$ cat src/rtl/lru_pkg.sv
// rtl/lru_pkg.sv - shared types and helpers for the LRU access scheduler
package lru_pkg;
    localparam int N_LINES = 5;

    typedef enum logic [1:0] {S_INIT, S_IDLE, S_ISSUE} sched_state_e;

    // First set bit at or above ptr, wrapping N_LINES-1 back to 0
    function automatic logic [2:0] rr_pick(input logic [N_LINES-1:0] mask, input logic [2:0] ptr);
        logic       found;
        logic [3:0] sum;
        logic [2:0] idx;
        rr_pick = 3'd0;
        found   = 1'b0;
        for (int i = 0; i < N_LINES; i++) begin
            sum = {1'b0, ptr} + 4'(i);
            if (sum >= 4'(N_LINES)) sum = sum - 4'(N_LINES);
            idx = sum[2:0];
            if (!found && mask[idx]) begin
                rr_pick = idx;
                found   = 1'b1;
            end
        end
    endfunction

    function automatic logic [N_LINES-1:0] onehot(input logic [2:0] idx);
        for (int i = 0; i < N_LINES; i++) onehot[i] = (idx == 3'(i));
    endfunction
endpackage

$ cat src/rtl/btn_debounce.sv
// rtl/btn_debounce.sv - button synchronizer, debouncer and rising-edge pulse
module btn_debounce #(
    parameter int DEBOUNCE_CYCLES = 16
) (
    input  logic clk,
    input  logic rst,
    input  logic i_btn,
    output logic o_rise
);
    localparam int CW = (DEBOUNCE_CYCLES > 2) ? $clog2(DEBOUNCE_CYCLES) : 1;
    // Level flips on the (DEBOUNCE_CYCLES-1)th consecutive disagreeing sample
    localparam logic [CW-1:0] LAST = CW'(DEBOUNCE_CYCLES - 2);

    logic          r_sync1;
    logic          r_sync2;
    logic          r_level;
    logic          r_level_q;
    logic [CW-1:0] r_cnt;

    always_ff @(posedge clk or posedge rst) begin
        if (rst) begin
            r_sync1   <= 1'b0;
            r_sync2   <= 1'b0;
            r_level   <= 1'b0;
            r_level_q <= 1'b0;
            r_cnt     <= '0;
        end else begin
            r_sync1   <= i_btn;
            r_sync2   <= r_sync1;
            r_level_q <= r_level;
            if (r_sync2 == r_level) begin
                r_cnt <= '0;
            end else if (r_cnt == LAST) begin
                r_level <= r_sync2;
                r_cnt   <= '0;
            end else begin
                r_cnt <= r_cnt + 1'b1;
            end
        end
    end

    assign o_rise = r_level & ~r_level_q;
endmodule

$ cat src/rtl/lru_access_sched.sv
// rtl/lru_access_sched.sv - round-robin one-hot access scheduler for five buttons
module lru_access_sched
    import lru_pkg::*;
#(
    parameter int          DEBOUNCE_CYCLES = 16,
    parameter logic [31:0] STARTUP_CYCLES  = 32'd100_000_000
) (
    input  logic       clk,
    input  logic       rst,
    input  logic       b1,
    input  logic       b2,
    input  logic       b3,
    input  logic       b4,
    input  logic       b5,
    input  logic       acc_ready,
    output logic       acc_valid,
    output logic [4:0] acc_sel,
    output logic [4:0] pend,
    output logic       init_done
);
    logic [N_LINES-1:0] w_btn;
    logic [N_LINES-1:0] w_rise;
    logic [N_LINES-1:0] w_set;
    logic [N_LINES-1:0] w_clr;
    logic [2:0]         w_pick;
    logic [2:0]         r_pick;
    logic [2:0]         r_rr_ptr;
    logic [31:0]        r_start_cnt;
    sched_state_e       r_state;

    assign w_btn = {b5, b4, b3, b2, b1};

    for (genvar gi = 0; gi < N_LINES; gi++) begin : g_btn
        btn_debounce #(
            .DEBOUNCE_CYCLES(DEBOUNCE_CYCLES)
        ) u_db (
            .clk   (clk),
            .rst   (rst),
            .i_btn (w_btn[gi]),
            .o_rise(w_rise[gi])
        );
    end

    // Edges during settle are dropped; a fresh edge beats the clear of its own bit
    assign w_set  = (r_state == S_INIT) ? '0 : w_rise;
    assign w_clr  = (r_state == S_ISSUE && acc_ready) ? acc_sel : '0;
    assign w_pick = rr_pick(pend, r_rr_ptr);

    always_ff @(posedge clk or posedge rst) begin
        if (rst) begin
            r_state     <= S_INIT;
            r_start_cnt <= '0;
            r_pick      <= '0;
            r_rr_ptr    <= '0;
            pend        <= '0;
            acc_valid   <= 1'b0;
            acc_sel     <= '0;
            init_done   <= 1'b0;
        end else begin
            pend <= (pend & ~w_clr) | w_set;
            case (r_state)
                S_INIT: begin
                    if (r_start_cnt == STARTUP_CYCLES - 32'd1) begin
                        r_state   <= S_IDLE;
                        init_done <= 1'b1;
                    end else begin
                        r_start_cnt <= r_start_cnt + 32'd1;
                    end
                end
                S_IDLE: begin
                    if (|pend) begin
                        r_pick    <= w_pick;
                        acc_sel   <= onehot(w_pick);
                        acc_valid <= 1'b1;
                        r_state   <= S_ISSUE;
                    end
                end
                S_ISSUE: begin
                    if (acc_ready) begin
                        r_rr_ptr  <= (r_pick == 3'(N_LINES - 1)) ? 3'd0 : r_pick + 3'd1;
                        acc_valid <= 1'b0;
                        acc_sel   <= '0;
                        r_state   <= S_IDLE;
                    end
                end
                default: r_state <= S_INIT;
            endcase
        end
    end
endmodule
$ cat config.mk
export PLATFORM = ihp-sg13g2
export DESIGN_NAME = lru_access_sched
export DESIGN_NICKNAME = d
export VERILOG_FILES = /design/src/rtl/lru_pkg.sv /design/src/rtl/btn_debounce.sv /design/src/rtl/lru_access_sched.sv
export SDC_FILE = /design/constraint.sdc
export NUM_CORES = 1
export LEC_CHECK = 0
export ABC_AREA = 0
export BUFFER_PORTS_ARGS = -buffer_cell sg13g2_buf_1
export CAP_MARGIN = 20
export CELL_PAD_IN_SITES_DETAIL_PLACEMENT = 0
export CELL_PAD_IN_SITES_GLOBAL_PLACEMENT = 1
export CORE_UTILIZATION = 50
export DETAILED_ROUTE_END_ITERATION = 16
export GPL_ROUTABILITY_DRIVEN = 1
export HOLD_SLACK_MARGIN = 0.05
export PLACE_DENSITY_LB_ADDON = 0.08
export SLEW_MARGIN = 30
export SYNTH_ARGS = -nofsm -noshare
export SYNTH_HDL_FRONTEND = slang
export SYNTH_SLANG_ARGS = --single-unit
$ cat constraint.sdc
create_clock -name clk -period 2.3 [get_ports clk]
set_input_delay 0.115 -clock clk [delete_from_list [all_inputs] [get_ports clk]]
set_output_delay 0.115 -clock clk [all_outputs]
set_load 0.01 [all_outputs]
$ cat ihp-sg13g2_excerpts/config.mk
# Some lines of ihp-sg13g2/config.mk
# The design's config.mk overrides what is set with ?=.
export DONT_USE_CELLS += \
sg13g2_lgcp_1 \
sg13g2_sighold \
sg13g2_slgcp_1 \
sg13g2_dfrbp_2
export MIN_ROUTING_LAYER    ?= Metal2
export MAX_ROUTING_LAYER    ?= Metal5
$ cat ihp-sg13g2_excerpts/tech.lef
# Some lines of ihp-sg13g2/lef/sg13g2_tech.lef
LAYER Metal2
  TYPE ROUTING ;
  DIRECTION VERTICAL ;
  PITCH 0.48 ;
  WIDTH 0.20 ;
END Metal2
LAYER Metal3
  TYPE ROUTING ;
  DIRECTION HORIZONTAL ;
  PITCH 0.42 ;
  WIDTH 0.20 ;
END Metal3
LAYER Metal4
  TYPE ROUTING ;
  DIRECTION VERTICAL ;
  PITCH 0.48 ;
  WIDTH 0.20 ;
END Metal4
LAYER Metal5
  TYPE ROUTING ;
  DIRECTION HORIZONTAL ;
  PITCH 0.42 ;
  WIDTH 0.20 ;
END Metal5
# Some lines of ihp-sg13g2/lef/sg13g2_stdcell.lef
SITE CoreSite
  CLASS CORE ;
  SIZE 0.48 BY 3.78 ;
END CoreSite
$ cat ihp-sg13g2_excerpts/setRC.tcl
# Some lines of ihp-sg13g2/setRC.tcl
# Resistance in kohm and capacitance in pF, per um of wire. Final timing uses extracted values instead.
set_layer_rc -layer Metal2 -resistance 2.53519E-03 -capacitance 1.69121E-04
set_layer_rc -layer Metal3 -resistance 1.54329E-03 -capacitance 1.82832E-04
set_layer_rc -layer Metal4 -resistance 6.31424E-04 -capacitance 1.66454E-04
set_layer_rc -layer Metal5 -resistance 6.84051E-04 -capacitance 8.57431E-05
set_wire_rc -signal -resistance 2.07259E-03 -capacitance 1.73072E-04
set_wire_rc -clock -resistance 2.48603E-03 -capacitance 1.44812E-04
$ cat ihp-sg13g2_excerpts/cells.lib
/* An excerpt, not the whole library; the values are those that the flow read. Cells: for some kinds
   of gate, the type with the most total area after synthesis of run 1. It also covers part of the
   worst setup path after synthesis of run 1. Some of that path's arcs have their delay table, with
   only the index points near the path's slews and loads. Of an arc's conditions, only those that
   set its delay on the path are kept. The other tables are samples, cut to their first index
   points. Other cells, attributes and tables are omitted. */
/* ihp-sg13g2/lib/sg13g2_stdcell_typ_1p20V_25C.lib */
library (sg13g2_stdcell_typ_1p20V_25C) {
  delay_model : table_lookup;
  capacitive_load_unit (1,pf);
  leakage_power_unit : "1pW";
  time_unit : "1ns";
  voltage_unit : "1V";
  nom_temperature : 25;
  nom_voltage : 1.2;
  operating_conditions (sg13g2_stdcell_typ_1p20V_25C) {
    process : 1;
    temperature : 25;
    voltage : 1.2;
  }
  power_lut_template (POWER_7x7ds1) {
    variable_1 : input_transition_time;
    variable_2 : total_output_net_capacitance;
  }
  lu_table_template (TIMING_DELAY_7x7ds1) {
    variable_1 : input_net_transition;
    variable_2 : total_output_net_capacitance;
  }
  power_lut_template (passive_POWER_7x1ds1) {
    variable_1 : input_transition_time;
  }
  cell (sg13g2_a21oi_1) {
    area : 9.072;
    cell_leakage_power : 114.477;
    pin (Y) {
      direction : "output";
      function : "!((A1*A2)+B1)";
    }
    pin (A1) {
      direction : "input";
      capacitance : 0.00301392;
    }
    pin (A2) {
      direction : "input";
      capacitance : 0.00304949;
    }
    pin (B1) {
      direction : "input";
      capacitance : 0.00287829;
    }
  }
  cell (sg13g2_and4_2) {
    area : 16.3296;
    pin (X) {
      direction : "output";
      function : "(A*B*C*D)";
      timing () {
        related_pin : "D";
        timing_sense : positive_unate;
        timing_type : combinational;
        cell_rise (TIMING_DELAY_7x7ds1) {
          index_1 ("0.0186, 0.0966");
          index_2 ("0.001, 0.0468");
          values ( \
            "0.16799, 0.266941", \
            "0.1966, 0.295924" \
          );
        }
      }
    }
    pin (A) {
      direction : "input";
      capacitance : 0.00237367;
    }
    pin (B) {
      direction : "input";
      capacitance : 0.00249258;
    }
    pin (C) {
      direction : "input";
      capacitance : 0.00249039;
    }
    pin (D) {
      direction : "input";
      capacitance : 0.0024971;
    }
  }
  cell (sg13g2_buf_4) {
    area : 14.5152;
    pin (X) {
      direction : "output";
      function : "A";
      timing () {
        related_pin : "A";
        timing_sense : positive_unate;
        timing_type : combinational;
        cell_rise (TIMING_DELAY_7x7ds1) {
          index_1 ("0.0186, 0.0966");
          index_2 ("0.001, 0.0936");
          values ( \
            "0.0708627, 0.146472", \
            "0.112562, 0.189354" \
          );
        }
      }
    }
    pin (A) {
      direction : "input";
      capacitance : 0.00370215;
    }
  }
  cell (sg13g2_dfrbpq_1) {
    area : 48.9888;
    cell_leakage_power : 510.516;
    pin (Q) {
      direction : "output";
      function : "IQ";
      timing () {
        related_pin : "CLK";
        timing_sense : non_unate;
        timing_type : rising_edge;
        cell_rise (TIMING_DELAY_7x7ds1) {
          index_1 ("0.0186, 0.0966");
          index_2 ("0.001, 0.0234, 0.039");
          values ( \
            "0.156312, 0.221556, 0.264872", \
            "0.193883, 0.259702, 0.303134" \
          );
        }
      }
    }
    pin (CLK) {
      direction : "input";
      capacitance : 0.00276968;
      internal_power () {
        rise_power (passive_POWER_7x1ds1) {
          index_1 ("0.0186, 0.0966");
          values ( \
            "0.0110468, 0.0106605" \
          );
        }
      }
    }
    pin (D) {
      direction : "input";
      capacitance : 0.00141962;
    }
    pin (RESET_B) {
      direction : "input";
      capacitance : 0.00508666;
    }
    ff (IQ,IQN) {
      clear : "RESET_B'";
      clocked_on : "CLK";
      next_state : "D";
    }
  }
  cell (sg13g2_nor4_2) {
    area : 21.7728;
    pin (Y) {
      direction : "output";
      function : "!(A+B+C+D)";
      timing () {
        related_pin : "C";
        timing_sense : negative_unate;
        timing_type : combinational;
        cell_rise (TIMING_DELAY_7x7ds1) {
          index_1 ("0.0966, 0.174, 0.3294");
          index_2 ("0.001, 0.0468, 0.078");
          values ( \
            "0.115165, 0.392629, 0.577629", \
            "0.13108, 0.416917, 0.602156", \
            "0.153907, 0.466131, 0.653109" \
          );
        }
      }
    }
    pin (A) {
      direction : "input";
      capacitance : 0.00575888;
    }
    pin (B) {
      direction : "input";
      capacitance : 0.00571716;
    }
    pin (C) {
      direction : "input";
      capacitance : 0.00567206;
    }
    pin (D) {
      direction : "input";
      capacitance : 0.00553397;
    }
  }
  cell (sg13g2_o21ai_1) {
    area : 9.072;
    cell_leakage_power : 126.64;
    pin (Y) {
      direction : "output";
      function : "!((A1+A2)*B1)";
    }
    pin (A1) {
      direction : "input";
      capacitance : 0.00337155;
    }
    pin (A2) {
      direction : "input";
      capacitance : 0.0033406;
    }
    pin (B1) {
      direction : "input";
      capacitance : 0.00320963;
    }
  }
  cell (sg13g2_xnor2_1) {
    area : 14.5152;
    cell_leakage_power : 194.767;
    pin (Y) {
      direction : "output";
      function : "!(A^B)";
      timing () {
        related_pin : "B";
        timing_sense : positive_unate;
        timing_type : combinational;
        when : "A";
        cell_fall (TIMING_DELAY_7x7ds1) {
          index_1 ("0.0186, 0.0966, 0.174");
          index_2 ("0.001, 0.0234, 0.039");
          values ( \
            "0.0719399, 0.16319, 0.226812", \
            "0.103958, 0.197621, 0.261463", \
            "0.124748, 0.219568, 0.283388" \
          );
        }
      }
      internal_power () {
        related_pin : "B";
        rise_power (POWER_7x7ds1) {
          index_1 ("0.0186, 0.0966");
          index_2 ("0.001, 0.0234, 0.039");
          values ( \
            "0.00795466, 0.0079216, 0.00774113", \
            "0.00761747, 0.00777512, 0.00773681" \
          );
        }
      }
    }
    pin (A) {
      direction : "input";
      capacitance : 0.00562179;
    }
    pin (B) {
      direction : "input";
      capacitance : 0.00508831;
    }
  }
}
# --- Word level (Yosys, flattened, before mapping) ---
# Index checks and enable logic that the tools add are counted.
word_totals:
  rom_bits: 0
  out_inout_bits: 12
  latch_bits: 0
  inputBits: 8
  ff_bits: 92
  ramBits: 0
  elab_cells: 170
  n_memories: 0
op_classes:
  reduce_logical: 24
  bitwise_logic: 19
  n_lt_le_gt_ge: 10
  n_addsub: 16
  multipliers: 0
  shifts: 0
  eq_ne: 21
  muxes: 47
  n_div: 0
ops:
  columns: ["operator", "n"]
  rows:
  - ["$mux 4", 10]
  - ["$mux 3", 11]
  - ["$add 32x1->32 const B", 1]
  - ["$eq 32x27->1 const B", 1]
  - ["$add 4x1->4 const B", 5]
  - ["$eq 4x4->1 const B", 5]
  - ["$lt 3x4->1 const B", 5]
  - ["$mux 5", 4]
  - ["$reduce_and 2->1", 9]
  - ["$ge 4x3->1 const B", 4]
  - ["$bmux 1 s3", 5]
  - ["$sub 3x3->3 const B", 5]
  - ["$mux 1", 11]
  - ["$not 1->1", 11]
  - ["$pmux 5 s2", 1]
  - ["$add 3x2->4 const B", 2]
  - ["$eq 3x2->1 const B", 2]
  - ["$eq 3x3->1 const B", 2]
  - ["$mux 2", 3]
  - ["$pmux 2 s3", 1]
  - ["$reduce_and 3->1", 2]
  - ["$and 1x1->1", 5]
  - ["$and 5x5->5", 1]
  - ["$eq 1x1->1", 5]
  - ["18 further kinds", 26]

# --- Longest topological paths before layout ---
# Gate-level depths: netlist of run 1.
depth:
  ltp_word: 20
  depth_mapped: 10
  mapped_depth_nobuf: 7

# --- Modules after synthesis ---
# Synthesis of run 1 repeated with hierarchy kept, for this count alone.
unflattened:
  cells_unflattened: 506
  hier_area_um2: 8710.3
modules_own_cells:
  columns: ["module", "area_per_inst_um2", "instances", "cells_each", "seq_area_each_um2"]
  rows:
  - ["lru_access_sched", 5816.4, 1, 366, 2547.4]
  - ["btn_debounce", 578.8, 5, 28, 391.9]

# --- Least setup slack after synthesis of run 1 ---
# OpenSTA, ideal clock, no wires.
synth_timing:
  path_type: "reg2reg"
  startpoint: "register r_start_cnt[0]"
  endpoint: "register r_start_cnt[31]"
  t_required_ns: 2.178
  setup_time_ns: 0.122
  arrival_ns: 1.515
  stages_incl_launch_ff: 10
  synth_period_minus_slack_ns: 1.637
  path_buffers: 2
  path_slack_ns: 0.663
  cell_sequence: "dfrbpq_1 > and4_1 > buf_4 > nand4_1 > nor4_2 > and4_1 > buf_8 > and4_2 > nand3_1 > xnor2_1"
synth_via:
  elab_chain_len: 3
  elab_cells_between_ends: 4
  cone_classes: "1 x add/sub; 1 x eq/ne; 1 x bitwise; 1 x reduce/logical"
synth_rtl:
  columns: ["element", "line_no", "text"]
  rows:
  - ["start: declaration", "lru_access_sched.sv:28", "logic [31:0] r_start_cnt;"]
  - ["start signal: assignment", "lru_access_sched.sv:67", "r_start_cnt <= r_start_cnt + 32'd1;"]
  - ["branches (longest 3 deep; another with $add 32x1->32)", null, null]
# Several ways; the timed one is not identified.
# A chain may end at the register's enable or synchronous reset.

# --- Worst setup path after layout of run 1 ---
layout_timing:
  startpoint: "register r_rr_ptr[2]"
  endpoint: "register acc_sel[0]"
layout_via:
  elab_chain_len: 20
  elab_cells_between_ends: 49
  cone_classes: "9 x add/sub; 5 x order compare; 26 x mux; 9 x reduce/logical"
layout_rtl:
  columns: ["element", "line_no", "text"]
  rows:
  - ["start: declaration", "lru_access_sched.sv:27", "logic [2:0] r_rr_ptr;"]
  - ["start signal: assignment", "lru_access_sched.sv:80", "r_rr_ptr <= (r_pick == 3'(N_LINES - 1)) ? 3'd0 : r_pick + 3'd1;"]
  - ["branches (longest 16 deep; another with $add 3x1->4)", null, null]
  - ["$mux 3 *", "lru_pkg.sv:18", "if (!found && mask[idx]) begin"]
  - ["$logic_not 3->1 *", "lru_pkg.sv:26", "for (int i = 0; i < N_LINES; i++) onehot[i] = (idx == 3'(i));"]
  - ["$mux 5 *", "lru_access_sched.sv:71", "if (|pend) begin"]
  - ["$pmux 5 s2 *", "lru_access_sched.sv:61", "case (r_state)"]
  - ["end signal: assignment", "lru_access_sched.sv:73", "acc_sel <= onehot(w_pick);"]
  - ["end: declaration", "lru_access_sched.sv:17", "output logic [4:0] acc_sel,"]
# Every way passes the cells marked *. The select of a mux whose other input is x is not followed.

# --- Use of the excerpt's cells after synthesis of run 1 ---
synth_cells_by_type:
  columns: ["cell", "n", "area_um2"]
  rows:
  - ["dfrbpq_1", 92, 4507.0]
  - ["xnor2_1", 30, 435.5]
  - ["o21ai_1", 33, 299.4]
  - ["a21oi_1", 24, 217.7]
  - ["buf_4", 3, 43.5]
  - ["nor4_2", 1, 21.8]
  - ["and4_2", 1, 16.3]
  - ["types not in the excerpt (25)", 274, 2755.7]
  - ["total", 458, 8296.9]

# --- Worst setup path after synthesis of run 1, arc by arc ---
# OpenSTA, ideal clock, no wires.
synth_path_start:
  path_type: "reg2reg"
  launch_clk_at_ns: 0.0000
synth_path_arcs:
  columns: ["cell", "arc", "edge_in_out", "input_transition_ns", "fanout", "load_pF", "arc_delay_ns"]
  rows:
  - ["dfrbpq_1", "CLK to Q", "rise to rise", 0.0000, 5, 0.0173, 0.1947]
  - ["and4_1", "C to X", "rise to rise", 0.0797, 1, 0.0039, 0.1685]
  - ["buf_4", "A to X", "rise to rise", 0.0424, 5, 0.0151, 0.0951]
  - ["nand4_1", "C to Y", "rise to fall", 0.0334, 2, 0.0085, 0.1438]
  - ["nor4_2", "C to Y", "fall to rise", 0.1352, 5, 0.0171, 0.2222]
  - ["and4_1", "D to X", "rise to rise", 0.2103, 1, 0.0087, 0.2248]
  - ["buf_8", "A to X", "rise to rise", 0.0622, 4, 0.0140, 0.0821]
  - ["and4_2", "D to X", "rise to rise", 0.0227, 3, 0.0114, 0.1920]
  - ["nand3_1", "C to Y", "rise to fall", 0.0586, 1, 0.0051, 0.0955]
  - ["xnor2_1", "B to Y", "fall to fall", 0.0741, 1, 0.0014, 0.0965]
synth_capture:
  arrival_ns: 1.5152
  t_required_ns: 2.1778
  path_slack_ns: 0.6626

==> results of run 1 <==
[cells in the mapped netlist (all sizes together)]
master,instances
nand3b,7
mux4,3
or2,2
a221oi,4
and2,6
mux2,9
xnor2,30
and4,5
dfrbpq,92
nor4,4
nand2b,24
o21ai,33
or4,1
nand4,17
a21oi,24
a22oi,9
inv,24
and3,9
nor2,26
xor2,9
a21o,14
nand2,26
nor3,13
nor2b,18
nand3,17
buf,32
[routing by layer]
layer	up-vias	global-route usage	routed length [um]
Metal1	1743	-	-
Metal2	1449	0.163	6720
Metal3	40	0.103	5080
Metal4	0	0	142
Metal5	-	0	0
[cell type report]
type,instances,share of cell area
flip-flops and latches,92,0.507
multi-input cells,310,0.375
repair buffers,61,0.0571
clock buffers,17,0.0441
inverters,24,0.0147
clock inverters,4,0.00245
[worst reg2reg max path: cells and delay by family, from the launching register on]
family	cells	stage delay, ns
and+or+nand+nor	5	0.81
DFF	1	0.21
AOI/OAI and AO/OA	2	0.46
buffers and inverters	2	0.28
[cells by family (layout without fill, tap and decap cells)]
family,count (synthesis),in the layout,synth area share
simple gates,175,175,0.197
flops,92,92,0.543
compound gates,84,84,0.103
buf+inv,56,106,0.0551
xor+xnor,39,39,0.0682
mux,12,12,0.0335
[worst max-delay path by stage]
| stage | slack [ns] | to | startpoint |
|---|---|---|---|
| after floorplan | 0.39 | acc_sel[0]$_DFFE_PP0P_ | rst |
| after global placement | 0.55 | r_start_cnt[31]$_DFFE_PP0P_ | r_start_cnt[0]$_DFFE_PP0P_ |
| after detailed placement | 0.46 | acc_sel[0]$_DFFE_PP0P_ | r_rr_ptr[2]$_DFFE_PP0P_ |
| after CTS | 0.44 | acc_sel[0]$_DFFE_PP0P_ | r_rr_ptr[2]$_DFFE_PP0P_ |
| after global routing | 0.24 | acc_sel[0]$_DFFE_PP0P_ | r_rr_ptr[2]$_DFFE_PP0P_ |
| final | 0.41 | acc_sel[0]$_DFFE_PP0P_ | r_rr_ptr[2]$_DFFE_PP0P_ |
[layout by cell type, fill, tap and decap left out, drive strengths merged]
| cell | count |
|---|---|
| xor2 | 9 |
| and2 | 6 |
| and4 | 5 |
| a21o | 14 |
| and3 | 9 |
| inv | 28 |
| nand3 | 17 |
| nand2b | 24 |
| a22oi | 9 |
| a221oi | 4 |
| nor3 | 13 |
| nor2 | 26 |
| nand4 | 17 |
| xnor2 | 30 |
| buf | 71 |
| or2 | 2 |
| mux4 | 3 |
| o21ai | 33 |
| nor4 | 4 |
| nand2 | 26 |
| dfrbpq | 92 |
| a21oi | 24 |
| dlygate4sd3 | 7 |
| nor2b | 18 |
| or4 | 1 |
| nand3b | 7 |
| mux2 | 9 |
[registers in the layout, summed over array words and instances, names as in the netlist]
signal / cells
g_btn.u_db.r_sync1: 5
r_state: 2
acc_valid: 1
g_btn.u_db.r_level: 5
g_btn.u_db.r_level_q: 5
acc_sel: 5
g_btn.u_db.r_cnt: 20
g_btn.u_db.r_sync2: 5
pend: 5
r_start_cnt: 32
init_done: 1
r_rr_ptr: 3
r_pick: 3
[power groups by stage]
stage | clock network (mW) | logic [mW] | registers (mW)
6_report | 0.916 | 0.0589 | 2.17
5_1_grt | 1.01 | 0.0663 | 2.17
4_1_cts | 0.941 | 0.0602 | 2.17
3_5_place_dp | 0 | 0.0532 | 2.19
3_3_place_gp | 0 | 0.0519 | 2.19
2_1_floorplan | 0 | 0.0486 | 2.19
==> results.sh, run 1 <==
export IMPL_port_buffers=19
export IMPL_cp_common_cell="buf_1"
export IMPL_seq_area_um2=4510
export IMPL_rows=33
export IMPL_yosysUniqueCellTypes=32
export IMPL_crit_chain="buf_1 -> buf_1 -> nor2b_1 -> or4_1 -> and4_1 -> nand3_1 -> a221oi_1 -> nand4_1 -> o21ai_1"
export IMPL_dp_hpwl_um=8850
export IMPL_whs_path_depth=0
export IMPL_synth_nets=466
export IMPL_design_area_um2=8890
export IMPL_cpPeakStageDelay_ns=0.34
export IMPL_post_place_ws_ns=0.458
export IMPL_grt_pass1_wl_um=20200
export IMPL_cts_made_buffers=17
export IMPL_grt_pass1_vias=3393
export IMPL_worst_path_buf_inv=2
export IMPL_netlist_area_um2=8300
export IMPL_ctsHoldBuffers=7
export IMPL_finalSetupViolCount=0
export IMPL_cts_sinks=92
export IMPL_ys_seq_area_frac=0.543
export IMPL_arrival_ns=2.09
export IMPL_p_leak_nw=492
export IMPL_rsz0062_at_grt="false"
export IMPL_p_int_mw=2.71
export IMPL_dieArea_um2=26800
export IMPL_start_util=0.519
export IMPL_yosysWarnings=1
export IMPL_slew_violations=0
export IMPL_cts_resized=0
export IMPL_taps=0
export IMPL_ios=20
export IMPL_syn_to_final_growth_pct=7.17
export IMPL_tightest_slew_ns=0.369
export IMPL_max_cap_violations=0
export IMPL_fin_total_pwr_mw=3.15
export IMPL_period_needed_ns=1.89
export IMPL_required_ns=2.50
export IMPL_drc_errors=0
export IMPL_clock_latency_ns=0.34
export IMPL_drive_gt1_frac=0.0413
export IMPL_fin_nets=514
export IMPL_hold_class="flop to flop"
export IMPL_switching_share=0.139
export IMPL_core_area_um2=16000
export IMPL_grt_max_degree=17
export IMPL_whs_ns=0.194
export IMPL_first_pass_iters=4
export IMPL_finalNonFillerCells=508
export IMPL_power_density_nw_per_um2=354
export IMPL_worstSetupPathType="flop to flop"
export IMPL_routabilityCongestion=0.467
export IMPL_critical_path_depth=9
export IMPL_antenna_found_initial=0
export IMPL_cp_slowest_cell="a221oi_1"
export IMPL_drv_fanout=1
export IMPL_die_x_um=164
export IMPL_period_share=0.822
export IMPL_root_buffer="buf_4"
export IMPL_cts_tree="done"
export IMPL_multi_input_area_um2=3330
export IMPL_yosys_register_bits=92
export IMPL_synth_area_leaders="dfrbpq_1, xnor2_1, o21ai_1"
export IMPL_comb_power_share=0.019
export IMPL_dr_first_iter_drc_count=122
export IMPL_critPathTopFamily="simple AND/OR/NAND/NOR gates"
export IMPL_fillers=858
export IMPL_grt_overflow=0
export IMPL_r2r_start="r_rr_ptr[2]$_DFFE_PP0P_"
export IMPL_placedCellCount=480
export IMPL_tns_ns=0
export IMPL_clk_pin_slew_worst_paths_ns=0.04
export IMPL_netlist_area_leader_share=0.543
export IMPL_status="finished with violations"
export IMPL_fin_skew_ns=0.00827
export IMPL_r2r_cells=9
export IMPL_hold_violations=0
export IMPL_ir_drop_mv=3.47
export IMPL_worst_setup_path_end_kind="flop"
export IMPL_cp_start_kind="flop"
export IMPL_synth_cells=458
export IMPL_maxSlewHeadroom=0.853
export IMPL_r2r_slack_ns=0.41
export IMPL_post_cts_repair_setup_buffers=0
export IMPL_p_clk_frac=0.291
export IMPL_worstPathMaxFanout=8
export IMPL_yosysTopAreaCell="dfrbpq_1"
export IMPL_violations="fanout limit"
export IMPL_fin_ws_ns=0.409
export IMPL_hp_start="g_btn[0].u_db.r_sync1$_DFF_PP0_"
export IMPL_drt_vias_per_instance=6.36
export IMPL_n_antenna_cell=0
export IMPL_h_tree_depth=4
export IMPL_hold_path_end="g_btn[0].u_db.r_sync2$_DFF_PP0_"
export IMPL_vias=3232
export IMPL_dpl_cell_area_um2=8360
export IMPL_ant_nets=0
export IMPL_reg2reg_to="acc_sel[0]$_DFFE_PP0P_"
export IMPL_p_seq_frac=0.690
export IMPL_gr_usage_all_layers=0.0649
export IMPL_final_util=0.556
export IMPL_max_freq_mhz=529
export IMPL_die_h_um=164
export IMPL_avgRoutedWirePerCell_um=23.5
export IMPL_switching_power_mw=0.437
export IMPL_syn_area_per_cell_um2=18.1
export IMPL_cts_buffer_depth=2
export IMPL_routed_wl_um=11900
Note: power is estimated with default switching activity, not from simulation.
==> run 2: changes to the inputs <==
--- a/config.mk
+++ b/config.mk
@@ -5,12 +5,12 @@
 export SDC_FILE = /design/constraint.sdc
 export NUM_CORES = 1
 export LEC_CHECK = 0
-export ABC_AREA = 0
+export ABC_AREA = 1
 export BUFFER_PORTS_ARGS = -buffer_cell sg13g2_buf_1
 export CAP_MARGIN = 20
 export CELL_PAD_IN_SITES_DETAIL_PLACEMENT = 0
 export CELL_PAD_IN_SITES_GLOBAL_PLACEMENT = 1
-export CORE_UTILIZATION = 50
+export CORE_UTILIZATION = 49
 export DETAILED_ROUTE_END_ITERATION = 16
 export GPL_ROUTABILITY_DRIVEN = 1
 export HOLD_SLACK_MARGIN = 0.05
==> constraint.sdc (replaced) <==
create_clock -name clk -period 1.9 [get_ports clk]
set_input_delay 0.095 -clock clk [delete_from_list [all_inputs] [get_ports clk]]
set_output_delay 0.095 -clock clk [all_outputs]
set_load 0.01 [all_outputs]
==> run 2 against run 1 <==
  * The flow still finishes with violations (fanout limit)
  * Largest power group unchanged
  * Largest cell class unchanged
  * Sequential share of layout area up 0.51 points
  * Core utilization shrank 0.53 points
  * Clock power up 21%
  * Clock-buffer cell count is the same
  * Final cell count up 10%
  * Non-clock buffer count is 16 lower
  * Highest routed layer unchanged
  * First-iteration DRC count fell by 2.5%
==> results.sh, run 2 <==
export IMPL_core_area_um2=16000
export IMPL_largest_register="r_start_cnt"
export IMPL_ant_nets=0
export IMPL_ios=20
export IMPL_worst_setup_path_end_kind="flop"
export IMPL_cts_tree="done"
export IMPL_top_regs="r_start_cnt x32, g_btn.u_db.r_cnt x20"
export IMPL_ys_top_cells_by_count="dfrbpq_1, nand2_1, inv_1"
export IMPL_drc_errors=0
export IMPL_clk_pin_slew_worst_paths_ns=0.03
export IMPL_ys_seq_area_frac=0.557
export IMPL_synth_nets=508
export IMPL_dieArea_um2=26700
export IMPL_maxSlewHeadroom=0.891
export IMPL_tightest_slew_ns=0.273
export IMPL_yosysWarnings=1
export IMPL_rows=33
export IMPL_grt_pass1_wl_um=19400
export IMPL_rsz0062_at_grt="false"
export IMPL_final_cell_mix="dfrbpq_1, nand2_1, inv_1"
export IMPL_post_place_ws_ns=0.164
export IMPL_antenna_found_initial=0
export IMPL_gr_usage_all_layers=0.0623
export IMPL_power_density_nw_per_um2=683
export IMPL_synth_area_leaders="dfrbpq_1, nand2_1, nor2_1"
export IMPL_slew_violations=0
export IMPL_final_common_cell="dfrbpq_1"
export IMPL_period_needed_ns=1.70
export IMPL_yosysMostFrequentCell="dfrbpq_1"
export IMPL_syn_to_final_growth_pct=8.86
export IMPL_violations="fanout limit"
export IMPL_required_ns=2.11
export IMPL_largest_reg_flops=32
export IMPL_synthFlopType="dfrbpq_1"
export IMPL_fin_ws_ns=0.199
export IMPL_arrival_ns=1.91
export IMPL_die_x_um=163
export IMPL_multi_input_area_um2=3140
export IMPL_dr_first_iter_drc_count=119
export IMPL_cp_start_kind="flop"
export IMPL_yosysUniqueCellTypes=31
export IMPL_drv_fanout=1
export IMPL_fin_total_pwr_mw=6.01
export IMPL_dpl_cell_area_um2=8270
export IMPL_fin_nets=566
export IMPL_grt_overflow=0
export IMPL_drive_gt1_frac=0.0768
export IMPL_netlist_area_leader_share=0.557
export IMPL_first_pass_iters=8
export IMPL_tns_ns=0
export IMPL_syn_area_per_cell_um2=16.2
export IMPL_post_cts_repair_setup_buffers=0
export IMPL_drt_vias_per_instance=5.76
export IMPL_grt_max_degree=17
export IMPL_taps=0
export IMPL_p_leak_nw=491
export IMPL_fillers=885
export IMPL_routed_wl_um=11500
export IMPL_cts_made_buffers=17
export IMPL_dp_hpwl_um=8850
export IMPL_hold_class="flop to flop"
export IMPL_design_area_um2=8810
export IMPL_root_buffer="buf_4"
export IMPL_n_antenna_cell=0
export IMPL_period_share=0.895
export IMPL_cts_buffer_depth=2
export IMPL_worstPathMaxFanout=6
export IMPL_yosysTopAreaCell="dfrbpq_1"
export IMPL_worstSetupPathType="flop to flop"
export IMPL_max_cap_violations=0
export IMPL_status="finished with violations"
export IMPL_avgRoutedWirePerCell_um=20.5
export IMPL_synth_cells=500
export IMPL_die_h_um=163
export IMPL_h_tree_depth=4
export IMPL_ir_drop_mv=11.4
export IMPL_port_buffers=19
export IMPL_seq_area_um2=4510
export IMPL_cts_sinks=92
export IMPL_vias=3223
export IMPL_fin_skew_ns=0.00468
export IMPL_clock_latency_ns=0.33
export IMPL_hold_violations=0
export IMPL_grt_pass1_vias=3355
export IMPL_yosys_register_bits=92
export IMPL_max_freq_mhz=588
export IMPL_routabilityCongestion=0.479
export IMPL_netlist_area_um2=8090
export IMPL_finalSetupViolCount=0
export IMPL_start_util=0.506
[run 2: path summary, 6_finish.rpt]
kind | start | to | slack [ns] | cells past startpoint
max in group asynchronous | rst | r_start_cnt[30]$_DFFE_PP0P_ | 0.96 | 5
hold / removal | g_btn[2].u_db.r_sync1$_DFF_PP0_ | g_btn[2].u_db.r_sync2$_DFF_PP0_ | 0.19 | 0
hold reg to reg | g_btn[2].u_db.r_sync1$_DFF_PP0_ | g_btn[2].u_db.r_sync2$_DFF_PP0_ | 0.19 | 0
setup / recovery | r_rr_ptr[0]$_DFFE_PP0P_ | acc_sel[1]$_DFFE_PP0P_ | 0.20 | 18
min in group asynchronous | rst | g_btn[2].u_db.r_cnt[1]$_DFF_PP0_ | 0.41 | 3
setup reg to reg | r_rr_ptr[0]$_DFFE_PP0P_ | acc_sel[1]$_DFFE_PP0P_ | 0.20 | 18
[run 2: cells by family (layout without fill, tap and decap cells)]
family | after synthesis | in the layout | share of synthesized area
mux | 5 | 5 | 0.0112
flops | 92 | 92 | 0.557
compound gates | 48 | 48 | 0.0567
buf+inv | 70 | 130 | 0.0554
xor+xnor | 30 | 30 | 0.0538
simple gates | 255 | 255 | 0.266
[run 2: final cells by class]
| cell class | instances | area share |
|---|---|---|
| clock inverter | 4 | 0.00247 |
| inverter | 64 | 0.0402 |
| timing repair buffer | 45 | 0.0445 |
| sequential | 92 | 0.512 |
| multi-input combinational | 338 | 0.356 |
| clock buffer | 17 | 0.0445 |
[run 2: stage by stage]
step,hold WS (ns),util,instances
2_1_floorplan,0.127,-,500
3_3_place_gp,0.179,0.517,532
3_5_place_dp,0.179,0.517,532
4_1_cts,0.196,0.550,560
5_1_grt,0.194,0.551,560
6_report,0.194,0.551,560
[run 2: worst max-delay path: stages, from the launching register on]
cell and delay (ns):
dfrbpq_2 0.22, buf_2 0.11, nor2_2 0.05, nor2_1 0.09, nand2_1 0.11, nand2_1 0.07, inv_1 0.06, nor2_1 0.06
nor2_1 0.05, nor2_1 0.08, nor2_2 0.07, nor2_2 0.11, nand3_1 0.14, nor2b_2 0.07, nor2_2 0.05, and2_1 0.09
nor2_2 0.06, nand2_1 0.06, nand2_1 0.04
[run 2: routing by layer]
layer | vias up | wire, um | track usage
Metal4 | 0 | 103 | 0
Metal1 | 1796 | - | -
Metal3 | 32 | 5040 | 0.0999
Metal5 | - | 0 | 0
Metal2 | 1395 | 6330 | 0.155
[run 2: timing repair]
item | in CTS | in global routing
hold buffers | 7 | 0
setup endpoints to repair | 0 | 4
hold endpoints to repair | 8 | 0
gates resized for setup | 0 | 3
[run 2: power by group]
group	switching, mW	internal, mW
Sequential	0.174	3.00
Clock	0.465	0.640
Combinational	1.10	0.631
Total	1.74	4.28
==> run 3: changes to the inputs <==
--- a/config.mk
+++ b/config.mk
@@ -14,6 +14,7 @@
 export DETAILED_ROUTE_END_ITERATION = 16
 export GPL_ROUTABILITY_DRIVEN = 1
 export HOLD_SLACK_MARGIN = 0.05
+export MAX_ROUTING_LAYER = Metal4
 export PLACE_DENSITY_LB_ADDON = 0.08
 export SLEW_MARGIN = 30
 export SYNTH_ARGS = -nofsm -noshare
==> run 3 against run 2 <==
  * The flow still finishes with violations (fanout limit)
  * Fmax down 0.46%
  * Combinational power about the same
  * Clock skew down 0.00054 ns
  * Sequential power about the same
  * Worst setup slack worse by 0.0078 ns
  * Register-to-register slack about the same
  * Largest power group unchanged
  * Power down 0.14%
==> results.sh, run 3 (synthesis gave the netlist of run 2 again) <==
export IMPL_antenna_found_initial=0
export IMPL_start_util=0.506
export IMPL_ir_drop_mv=11.4
export IMPL_tns_ns=0
export IMPL_vias=3233
export IMPL_power_density_nw_per_um2=682
export IMPL_drive_gt1_frac=0.0768
export IMPL_ant_nets=0
export IMPL_switching_share=0.288
export IMPL_fin_nets=566
export IMPL_grt_overflow=0
export IMPL_required_ns=2.11
export IMPL_rsz0062_at_grt="false"
export IMPL_clock_latency_ns=0.33
export IMPL_largest_register="r_start_cnt"
export IMPL_root_buffer="buf_4"
export IMPL_dp_hpwl_um=8850
export IMPL_dr_first_iter_drc_count=121
export IMPL_route_metal4_wl_um=142
export IMPL_dr_wl_metal3_um=5040
export IMPL_worst_path_buf_inv=2
export IMPL_hold_violations=0
export IMPL_grt_pass1_vias=3373
export IMPL_critPathTopFamily="simple AND/OR/NAND/NOR gates"
export IMPL_r2r_slack_ns=0.19
export IMPL_cts_sinks=92
export IMPL_maxSlewHeadroom=0.891
export IMPL_h_tree_depth=4
export IMPL_core_area_um2=16000
export IMPL_comb_power_share=0.288
export IMPL_drc_errors=0
export IMPL_final_common_cell="dfrbpq_1"
export IMPL_p_int_mw=4.28
export IMPL_post_place_ws_ns=0.164
export IMPL_worstSetupPathType="flop to flop"
export IMPL_cpPeakStageDelay_ns=0.22
export IMPL_cp_start_kind="flop"
export IMPL_wl_metal2_um=6260
export IMPL_cp_common_cell="nor2_2"
export IMPL_die_x_um=163
export IMPL_worstPathMaxFanout=6
export IMPL_cts_made_buffers=17
export IMPL_routabilityCongestion=0.591
export IMPL_status="finished with violations"
export IMPL_routed_wl_um=11400
export IMPL_fin_ws_ns=0.191
export IMPL_period_share=0.899
export IMPL_p_clk_frac=0.183
export IMPL_taps=0
export IMPL_n_antenna_cell=0
export IMPL_avgRoutedWirePerCell_um=20.4
export IMPL_gr_usage_all_layers=0.0863
export IMPL_first_pass_iters=4
export IMPL_final_cell_mix="dfrbpq_1, nand2_1, inv_1"
export IMPL_fin_total_pwr_mw=6.00
export IMPL_drv_fanout=1
export IMPL_arrival_ns=1.92
export IMPL_rows=33
export IMPL_crit_chain="buf_2 -> nor2_2 -> nor2_1 -> nand2_1 -> nand2_1 -> inv_1 -> nor2_1 -> nor2_1 -> nor2_1 -> nor2_2 -> nor2_2 -> nand3_1 -> nor2b_2 -> nor2_2 -> and2_1 -> nor2_2 -> nand2_1 -> nand2_1"
export IMPL_worst_setup_path_end_kind="flop"
export IMPL_hold_class="flop to flop"
export IMPL_tightest_slew_ns=0.274
export IMPL_finalSetupViolCount=0
export IMPL_grt_max_degree=17
export IMPL_whs_ns=0.194
export IMPL_die_h_um=163
export IMPL_p_leak_nw=491
export IMPL_post_cts_repair_setup_buffers=0
export IMPL_dieArea_um2=26700
export IMPL_violations="fanout limit"
export IMPL_grt_pass1_wl_um=19500
export IMPL_largest_reg_flops=32
export IMPL_period_needed_ns=1.71
export IMPL_max_freq_mhz=585
export IMPL_cp_slowest_cell="dfrbpq_2"
export IMPL_switching_power_mw=1.73
export IMPL_fillers=885
export IMPL_ios=20
export IMPL_port_buffers=19
export IMPL_cts_tree="done"
export IMPL_syn_to_final_growth_pct=8.86
export IMPL_slew_violations=0
export IMPL_top_regs="r_start_cnt x32, g_btn.u_db.r_cnt x20"
export IMPL_fin_skew_ns=0.00415
export IMPL_clk_pin_slew_worst_paths_ns=0.03
export IMPL_max_cap_violations=0
export IMPL_cts_buffer_depth=2
export IMPL_drt_vias_per_instance=5.77
export IMPL_p_seq_frac=0.529
export IMPL_final_util=0.551
[run 3: repair_timing]
action / in CTS / in global routing
hold buffers: 7 / 0
endpoints found under the setup margin: 0 / 4
hold endpoints to repair: 8 / 0
resized for setup: 0 / 3
[run 3: cell type report]
cell class / count / area, um2 / share of cell area
flip-flops and latches: 92 / 4510 / 0.512
repair buffers: 45 / 392 / 0.0445
inverters: 64 / 354 / 0.0402
multi-input cells: 338 / 3140 / 0.356
clock buffers: 17 / 392 / 0.0445
clock inverters: 4 / 21.8 / 0.00247
[run 3: final timing paths]
check	startpoint	end	depth (start not counted)
setup reg to reg	r_rr_ptr[0]$_DFFE_PP0P_	acc_sel[1]$_DFFE_PP0P_	18
min in group asynchronous	rst	g_btn[2].u_db.r_cnt[1]$_DFF_PP0_	3
max in group asynchronous	rst	r_start_cnt[14]$_DFFE_PP0P_	5
hold reg to reg	g_btn[2].u_db.r_sync1$_DFF_PP0_	g_btn[2].u_db.r_sync2$_DFF_PP0_	0
setup / recovery	r_rr_ptr[0]$_DFFE_PP0P_	acc_sel[1]$_DFFE_PP0P_	18
hold / removal	g_btn[2].u_db.r_sync1$_DFF_PP0_	g_btn[2].u_db.r_sync2$_DFF_PP0_	0
[run 3: stage by stage]
step	cells	cell area [um2]
finish	560	8810
global route	560	8810
CTS	560	8800
detailed placement	532	8270
global placement	532	8270
floorplan	500	8090
[run 3: power groups by stage]
stage / clock network, mW / logic [mW] / registers (mW)
after floorplan: 0 / 1.38 / 3.16
after global placement: 0 / 1.70 / 3.20
after detailed placement: 0 / 1.70 / 3.21
after CTS: 1.13 / 1.72 / 3.18
after global routing: 1.20 / 1.94 / 3.21
final: 1.10 / 1.73 / 3.18
[run 3: layer usage]
metal	track usage	share of wire
Metal2	0.155	0.55
Metal4	0	0.012
Metal3	0.0995	0.44
Metal5	-	0
[run 3: worst register-to-register path: cells and delay by family (launching register included)]
family,cells,stage delay (ns)
flops,1,0.22
simple gates,16,1.20
buf+inv,2,0.17
